--- src/rtl/instr_fetch.sv ---
// instr_fetch: byte-wide instruction fetch unit with branch redirect and halt-on-opcode.
// Define FETCH_PREFETCH_EN to add a one-entry prefetch buffer for zero-bubble issue.
module instr_fetch #(
  parameter int ADDR_W = 8,
  parameter logic [ADDR_W-1:0] RESET_PC = 8'h00,
  parameter logic [7:0] HALT_OPCODE = 8'hFF
) (
  input  logic              clk,
  input  logic              rst,
  output logic              imem_req,
  output logic [ADDR_W-1:0] imem_addr,
  input  logic              imem_ack,
  input  logic [7:0]        imem_data,
  output logic [7:0]        ir_out,
  output logic              ir_valid,
  input  logic              ir_ready,
  input  logic              branch_en,
  input  logic [ADDR_W-1:0] branch_addr,
  output logic              halt
);
  typedef enum logic [1:0] {FETCH, HOLD, HALT} state_t;
  state_t state_q, state_d;
  logic [ADDR_W-1:0] pc_q, pc_d, pend_addr_q, pend_addr_d;
  logic [7:0] ir_q, ir_d;
  logic ir_valid_q, ir_valid_d, req_q, req_d, pend_q, pend_d, ack;
`ifdef FETCH_PREFETCH_EN
  logic [7:0] buf_q, buf_d;
  logic buf_valid_q, buf_valid_d;
`endif
  assign ack = req_q & imem_ack;
  assign imem_req = req_q;
  assign imem_addr = pc_q;
  assign ir_out = ir_q;
  assign ir_valid = ir_valid_q;
  assign halt = state_q == HALT;
  always_comb begin
    state_d = state_q;
    pc_d = pc_q;
    ir_d = ir_q;
    ir_valid_d = ir_valid_q;
    req_d = req_q;
    pend_d = pend_q;
    pend_addr_d = pend_addr_q;
`ifdef FETCH_PREFETCH_EN
    buf_d = buf_q;
    buf_valid_d = buf_valid_q;
`endif
    if (branch_en) begin
      // an outstanding request must still complete; its data is dropped and pc redirected then
      state_d = FETCH;
      ir_valid_d = 1'b0;
      req_d = 1'b1;
      pend_d = req_q && !imem_ack;
      pend_addr_d = branch_addr;
      pc_d = pend_d ? pc_q : branch_addr;
`ifdef FETCH_PREFETCH_EN
      buf_valid_d = 1'b0;
`endif
    end else begin
      case (state_q)
        FETCH: begin
          if (!req_q) req_d = 1'b1;
          else if (ack && pend_q) begin
            pc_d = pend_addr_q;
            pend_d = 1'b0;
          end else if (ack) begin
            ir_d = imem_data;
            ir_valid_d = 1'b1;
            pc_d = pc_q + 1'b1;
            state_d = HOLD;
`ifdef FETCH_PREFETCH_EN
            req_d = imem_data != HALT_OPCODE;
`else
            req_d = 1'b0;
`endif
          end
        end
        HOLD: begin
`ifdef FETCH_PREFETCH_EN
          if (ack) pc_d = pc_q + 1'b1;
          if (ir_ready && buf_valid_q) begin
            ir_d = buf_q;
            buf_valid_d = 1'b0;
            req_d = buf_q != HALT_OPCODE;
          end else if (ir_ready && ack) begin
            ir_d = imem_data;
            req_d = imem_data != HALT_OPCODE;
          end else if (ack) begin
            buf_d = imem_data;
            buf_valid_d = 1'b1;
            req_d = 1'b0;
          end else if (ir_ready && req_q) begin
            ir_valid_d = 1'b0;
            state_d = FETCH;
          end else
`endif
          if (ir_ready) begin
            ir_valid_d = 1'b0;
            state_d = ir_q == HALT_OPCODE ? HALT : FETCH;
            req_d = ir_q != HALT_OPCODE;
          end
        end
        default: ;
      endcase
    end
  end
  always_ff @(posedge clk or posedge rst) begin
    if (rst) begin
      state_q <= FETCH;
      pc_q <= RESET_PC;
      ir_q <= 8'h00;
      ir_valid_q <= 1'b0;
      req_q <= 1'b0;
      pend_q <= 1'b0;
      pend_addr_q <= '0;
`ifdef FETCH_PREFETCH_EN
      buf_q <= 8'h00;
      buf_valid_q <= 1'b0;
`endif
    end else begin
      state_q <= state_d;
      pc_q <= pc_d;
      ir_q <= ir_d;
      ir_valid_q <= ir_valid_d;
      req_q <= req_d;
      pend_q <= pend_d;
      pend_addr_q <= pend_addr_d;
`ifdef FETCH_PREFETCH_EN
      buf_q <= buf_d;
      buf_valid_q <= buf_valid_d;
`endif
    end
  end
endmodule

--- config.mk ---
export PLATFORM = asap7
export DESIGN_NAME = instr_fetch
export DESIGN_NICKNAME = d
export VERILOG_FILES = /design/src/rtl/instr_fetch.sv
export SDC_FILE = /design/constraint.sdc
export NUM_CORES = 1
export LEC_CHECK = 0
export BUFFER_PORTS_ARGS = -buffer_cell BUFx4_ASAP7_75t_R
export CAP_MARGIN = 20
export CORE_ASPECT_RATIO = 0.6
export CORE_MARGIN = 1
export CORE_UTILIZATION = 33
export CORNER = BC
export DETAILED_ROUTE_END_ITERATION = 16
export GPL_ROUTABILITY_DRIVEN = 0
export PLACE_DENSITY = 0.63
export SLEW_MARGIN = 10
export SYNTH_ARGS = -nofsm -noshare
export SYNTH_HDL_FRONTEND = slang
export SYNTH_SLANG_ARGS = --single-unit
--- constraint.sdc ---
# times in ps, capacitances in fF
create_clock -name clk -period 210 [get_ports clk]
set_input_delay 21 -clock clk [delete_from_list [all_inputs] [get_ports clk]]
set_output_delay 21 -clock clk [all_outputs]
set_load 5 [all_outputs]
==> results.txt, run 1 <==
The flow ran to the end, and the final reports show no timing, DRC or antenna violations. TritonCTS built the clock tree. From synthesis to final layout, the design area changed by 28.2%.

The clock period could shrink to 183 ps. The tools report the total overflow reported by the global router as 0. For the maximum clock skew at final layout, the log shows 2.85 ps. For the pin with the worst max-slew slack, the measured transition is 94.2 ps. The final wirelength is 576 µm, and the fill cell instance count of the final layout is 381. The tools report the summed negative setup slack over all endpoints as 0 ps. The worst max-slew margin expressed relative to the limit came out at 70.6%. After detailed routing, the average wire length per cell comes to 1.88 µm. After the first detailed-routing iteration, the DRC count stood at 48.

Dividing total power by cell area gives a power density of 30800 nW/µm². Global routing consumed, on the M4 layer, 2.33% of the routing resources. The leakage power summed over all cells is 16.3 nW, and the die area is 118 µm².

For the global-route M3 utilization, the log shows 9.90%. The tools report the worst slack after detailed placement as 28.1 ps. Post-CTS timing repair inserted 0 buffers for setup. Across all setup checks in the final design, the least slack found is 27.4 ps.

Timing would allow up to 5480 MHz. Port buffering added 39 buffers. Each instance of the synthesized netlist takes up on average 0.142 µm².

The share of synthesized area in the top cell type comes to 41.5%. The number of H-tree levels is 1, and the die width is 13.4 µm. Synthesis handed over a netlist of 180 instances. The global-route M2 utilization was 16.2%; the largest net degree at the start of global routing was 28. The clock reaches the later pin of the worst-skew pair after 42 ps. The count of distinct cell types in the synthesized netlist came out at 34.

Data on the critical path arrives at its endpoint at 213 ps. The critical setup path kind was reg -> reg. Of all nets on the critical path, the largest fanout is 15. The HPWL after detailed placement is 428 µm. The vias per cell came out at 6.47.

Counting the buffers created by CTS gives 3. The flip-flop cell with the highest count after synthesis was DFFASRHQNx1. The worst setup path is launched from a register. At the end of the flow, the number of nets in the layout was 281. The number of detailed-routing iterations run before antenna repair was 3. The fraction of final layout cells with drive strength greater than 1 came out at 44.0%.

Worst flop-to-flop path endpoint: imem_addr[3]. STA classifies the critical path endpoint as a register. The post-route clock period utilization was 87.0%. The logs give 27 ps for the minimum setup slack among reg-to-reg paths and 1840 for the number of global-route vias before repair. DFFASRHQNx1 takes more of the synthesized area than any other cell. The first global-routing pass estimated 903 µm of wire. CTS saw 28 sinks. The most frequent cell after synthesis is DFFASRHQNx1. Data on the critical path is required at its endpoint by 240 ps.

The number of max-slew violations in the final report is 0, and the top-level I/O count is 40. Setup repair after global routing left no endpoint under its margin. The worst register-to-register path begins at imem_req. The buffer levels on the longest clock path is 2. For the count of inserted antenna diode cells, the log shows 0.

The placed instance count is 287. The finished layout holds 307 standard cells, fillers aside. The setup violation total in the final timing report came out at 0.

Final hold analysis gives a worst-case slack of 1.29 ps. Row generation in the floorplan step produced 24 rows. The path class of the tightest hold or removal check is in -> async. The worst-case IR drop observed on VDD is 13800 µV. Measured along the y axis, the die boundary spans 8.82 µm. Post-CTS repair changed the size of 0 cells. In this run the cell area of the synthesized design comes to 25.6 µm².

For this run, the total global-route usage over all layers was measured as 6.04%. The number of cells on the worst reg-to-reg path is 5. In this run the clock root is driven by a BUFx4. After clock tree synthesis, the clock-pin slew on the worst setup and hold paths is 23 ps. The run gives 0 as the count of max-cap constraint violations.

The core footprint was 73.1 µm²; the number of remaining DRC errors was 0. Yosys attributes the largest share of cell area to DFFASRHQNx1, OA21x2, AO21x1. By count the netlist is led by DFFASRHQNx1, INVx1, OA21x2, AO21x1, NAND2x1. The initial utilization of the core area, before any placement, comes to 35.0%. For the number of synthesis warnings, the log shows 1. The most heavily used metal layer in global routing was M2. Startpoint of the most critical setup path: imem_req. The synthesized design contains 28 register bits. The register area share after synthesis was 41.5%. Counting flops with an async set or reset pin after synthesis yields a share of 100%. The total number of vias is 1985, and the count of nets left with antenna violations after detail routing is 0. Final number of hold-violating endpoints: 0.
[power breakdown]
part           total [mW]  switching (mW)  leakage, nW  internal (mW)
clock               0.104          0.0664        0.277         0.0375
combinational       0.563           0.278         12.7          0.285
sequential          0.342          0.0702         3.37          0.272
total                1.01           0.414         16.3          0.594
[cell type report]
class                      instances  area, µm²  share of cell area, %
inverter                          27       1.22                   3.74
timing repair buffer              62       5.76                   17.6
multi-input combinational        110       12.2                   37.1
tie                               28       1.22                   3.74
clock inverter                     1     0.0729                  0.222
sequential                        28       10.6                   32.4
clock buffer                       3      0.306                  0.934
tap                               48       1.40                   4.27
[worst max path at each step]
stage | to | slack [ps] | cells after the start
finish | imem_addr[3] | 27 | 5
global route | ir_out[6] | 25 | 4
CTS | imem_addr[3] | 28 | 5
detailed placement | imem_addr[3] | 28 | 6
global placement | imem_addr[3] | 30 | 6
floorplan | ir_out[0] | 40 | 6
[per-layer routing]
metal / wire [µm] / vias up
M1: - / 755
M2: 250 / 1074
M3: 239 / 130
M4: 69 / 26
M5: 17 / 0
M6: 0 / 0
M7: 0 / -
[registers in the layout (all words and copies together) (netlist names)]
name / flops
imem_addr: 8
ir_out: 8
pend_addr_q: 8
state_q: 2
imem_req: 1
pend_q: 1
[cell families (layout without fill, tap and decap cells)]
| kind of cell | count (synthesis) | after routing | share of synthesized area [%] |
|---|---|---|---|
| AOI/OAI and AO/OA | 62 | 62 | 29.1 |
| and+or+nand+nor | 46 | 46 | 17.2 |
| buffers and inverters | 41 | 93 | 10.7 |
| DFF | 28 | 28 | 41.5 |
| xor gates and xnor gates | 2 | 2 | 1.25 |
| other | 1 | 28 | 0.171 |
[critical path, cell delays in order, from the launching register on]
cell and delay, ps:
DFFASRHQNx1 51, INVx2 19, OA211x2 42, BUFx3 23, AO21x1 13, AO221x1 20
[cells in the final DEF (no fill, tap or decap)]
| cell type | count |
|---|---|
| OA211x2 | 6 |
| XNOR2x2 | 2 |
| TIEHIx1 | 28 |
| OA21x2 | 19 |
| NAND2x1 | 11 |
| INVx2 | 3 |
| AOI22x1 | 4 |
| NOR3x1 | 1 |
| AO211x2 | 1 |
| DFFASRHQNx1 | 28 |
| INVx3 | 1 |
| OR3x1 | 7 |
| OA22x2 | 1 |
| OAI22x1 | 2 |
| NAND2x2 | 1 |
| BUFx4 | 42 |
| AOI21x1 | 2 |
| OR4x1 | 5 |
| AND3x1 | 4 |
| OA31x2 | 3 |
| AO31x2 | 1 |
| BUFx2 | 16 |
| AO221x2 | 1 |
| OR5x1 | 4 |
| AND4x2 | 2 |
| INVx1 | 24 |
| AO221x1 | 2 |
| NOR2x1 | 3 |
| OR2x2 | 2 |
| BUFx3 | 7 |
| AND2x2 | 6 |
| AO32x1 | 2 |
| OAI21x1 | 6 |
| AO21x1 | 12 |
[through the flow]
step	util (%)	power (mW)	cell area, µm²
after floorplan	-	0.775	26.8
after global placement	42.7	0.904	31.2
after detailed placement	42.7	0.907	31.2
after CTS	44.8	1.01	32.8
after global routing	44.8	1.04	32.8
final	44.8	1.01	32.8
[what timing repair did]
action | CTS | global route
hold buffers | 16 | 0
endpoints found under the setup margin | 0 | 0
endpoints found under the hold margin | 19 | 0
(Power assumes the default switching activity.)
==> inputs of run 2 (changes only) <==
--- a/config.mk
+++ b/config.mk
@@ -7,13 +7,12 @@
 export LEC_CHECK = 0
 export BUFFER_PORTS_ARGS = -buffer_cell BUFx4_ASAP7_75t_R
 export CAP_MARGIN = 20
-export CORE_ASPECT_RATIO = 0.6
 export CORE_MARGIN = 1
-export CORE_UTILIZATION = 33
+export CORE_UTILIZATION = 55
 export CORNER = BC
 export DETAILED_ROUTE_END_ITERATION = 16
 export GPL_ROUTABILITY_DRIVEN = 0
-export PLACE_DENSITY = 0.63
+export PLACE_DENSITY = 0.9
 export SLEW_MARGIN = 10
 export SYNTH_ARGS = -nofsm -noshare
 export SYNTH_HDL_FRONTEND = slang
==> results.txt, run 2 (synthesis gave the netlist of run 1 again) <==
The flow ran to the end, and the final reports show no timing, DRC or antenna violations. The routed length per placed instance was 1.63 µm (-13%). The number of detailed-routing iterations run before antenna repair was 3 (unchanged); the clock transition time at the flip-flop clock pins of the worst setup and hold paths was 34 ps (+10 ps).

TritonCTS built the clock tree. The detailed-placement wirelength estimate was 378 µm (-12%). The post-route clock period utilization was 89.6% (+2.6 points); the post-route total power was 0.996 mW (-1.3%). The tools report the die area as 77.8 µm² (-34%).

The worst setup path is captured at a register. Count of inserted antenna diode cells: 0 (unchanged). The critical setup path kind is reg -> reg. The path class of the tightest hold or removal check is in -> async. The logs give 73.1% (+2.6 points) for the worst max-slew margin expressed relative to the limit and 0 (unchanged) for the final number of hold-violating endpoints. The clock sink count came out at 28 (unchanged).

Launching point of the worst reg2reg path: imem_req. Violation count after the first detailed-routing iteration: 75 (+56%). The minimum setup slack among reg-to-reg paths was 22 ps (-5 ps).

Worst flop-to-flop path endpoint: imem_addr[4]. The required time of the critical path came out at 235 ps (-5 ps). The transition time of the tightest slew-check pin came out at 86.0 ps (-8.19 ps). The post-CTS setup buffer count is 0 (unchanged).

From synthesis to final layout, the design area changed by 27.5%. The leakage power summed over all cells came out at 16.2 nW (-0.77%). The count of max-cap constraint violations was 0 (unchanged); the worst slack after detailed placement was 29.4 ps (+1.25 ps). Total power divided by cell area: 30500 nW/µm² (-0.80%). The final wirelength is 497 µm (-14%), and the depth of the most critical reg-to-reg path is 4 (-1). The clock buffer count from CTS was 3 (unchanged); the number of cells upsized or downsized after cts was 0 (unchanged). The fill cell instance count of the final layout is 224 (-41%). The run gives 43.7 µm² (-40%) as the core footprint. The logs give 40 (unchanged) for the top-level I/O count and 14 (-2) for the number of hold buffers added after CTS. The die width was 8.82 µm (-34%); the later-pin clock latency in the skew report was 38 ps (-4 ps).

The tools report the sort of element at the start of the critical path as a register. Setup repair after global routing left no endpoint under its margin. The count of nets left with antenna violations after detail routing was 0 (unchanged).

The vias per cell works out to 6.36 (-1.6%). The overall routing resource usage is 8.24% (+2.2 points). The number of buffers inserted by port buffering was 39 (unchanged).

For the maximum resistive drop on vdd, the log shows 6320 µV (-54%). The tools report the final net count as 279 (-0.71%). The worst-case setup margin in the final layout is 21.9 ps (-5.43 ps). The number of global-route vias before repair was 1860 (+1.1%); the setup violation total in the final timing report was 0 (unchanged). The buffer levels on the longest clock path came out at 2 (unchanged). Summed negative setup slack over all endpoints: 0 ps (unchanged). The startpoint of the most critical setup path is imem_req. The data arrival time of the worst path came out at 213 ps (about the same).

The first-pass GRT wire length is 822 µm (-9.0%), and the height of the die is 8.82 µm (unchanged). The multi-input combinational cell area is 12.2 µm² (unchanged), and the clock period minus worst slack is 188 ps (+5.43 ps). The critical path endpoint is imem_addr[4]. The maximum clock skew at final layout is 3.70 ps (+0.850 ps), and the number of remaining DRC errors is 0 (unchanged). The tools report the number of max-slew violations in the final report as 0 (unchanged).

The fraction of final layout cells with drive strength greater than 1 works out to 43.6% (-0.44 points). The register area is 10.6 µm² (unchanged), and the highest attainable clock frequency is 5320 MHz (-2.9%). The tools report the total overflow reported by the global router as 0 (unchanged). CTS placed an instance of BUFx2 at the clock tree root. The run gives 28 (unchanged) as the largest net degree at the start of global routing. The most common cell after layout, fill and taps aside was BUFx4. The largest driver fanout on the critical path is 17 (+2), and the total number of vias is 1941 (-2.2%). For the number of rows in the core area, the log shows 24 (unchanged). The run gives 58.5% (+23 points) as the initial core utilization.

The run gives 1 (unchanged) as the number of H-tree levels. Leaving out fill and tap cells, the most frequent cells in the layout are BUFx4, DFFASRHQNx1, TIEHIx1.
==> run 2: cell count changes in the layout (fill, tap and decap cells not counted) <==
cell,delta
BUFx3,-2
BUFx4,-3
BUFx8,+1
BUFx2,+3
INVx3,-1
==> run 2: power by group <==
part / switching [mW] / total (mW) / internal, mW
Clock: 0.0594 / 0.101 / 0.0412
Sequential: 0.0762 / 0.348 / 0.272
Combinational: 0.268 / 0.547 / 0.279
==> run 2: routing by layer <==
layer | wire length, µm | share of wire, % | GRT usage [%]
M2 | 176 | 35 | 18.5
M3 | 242 | 49 | 16.1
M4 | 46 | 9.3 | 2.08
M5 | 32 | 6.4 | 3.73
M6 | 0 | 0 | 0
M7 | 0 | 0 | 0
==> run 2: worst min-delay path by stage <==
| stage | startpoint | end | slack [ps] | depth (start not counted) |
|---|---|---|---|---|
| 2_1_floorplan | branch_addr[2] | imem_addr[2] | 24 | 2 |
| 3_3_place_gp | imem_data[0] | ir_out[0] | 43 | 2 |
| 3_5_place_dp | imem_data[0] | ir_out[0] | 43 | 2 |
| 4_1_cts | branch_addr[1] | imem_addr[1] | 0.1 | 3 |
| 5_1_grt | rst | ir_out[5] | 2 | 2 |
| 6_report | rst | ir_out[5] | 1 | 2 |
==> run 2: critical path, cell delays in order, from the launching register on <==
cell and delay [ps]:
DFFASRHQNx1 53, OR2x2 21, OA211x2 46, OA211x2 41, OAI22x1 11
==> run 2: layout make-up <==
class | count | area share [%]
Clock buffer | 4 | 1.21
Inverter | 27 | 3.76
Multi-Input combinational cell | 110 | 37.3
Sequential cell | 28 | 32.5
Tap cell | 48 | 4.29
Tie cell | 28 | 3.76
Timing Repair Buffer | 60 | 17.1
==> run 2: metrics by stage <==
step / hold slack, ps / cells / cell area (µm²) / util, %
3_3_place_gp: 42.8 / 285 / 31.1 / 71.0
5_1_grt: 1.75 / 305 / 32.6 / 74.6
6_report: 0.955 / 305 / 32.6 / 74.6
3_5_place_dp: 43.1 / 285 / 31.1 / 71.0
4_1_cts: 0.101 / 303 / 32.5 / 74.2
2_1_floorplan: 24.4 / 207 / 26.8 / -
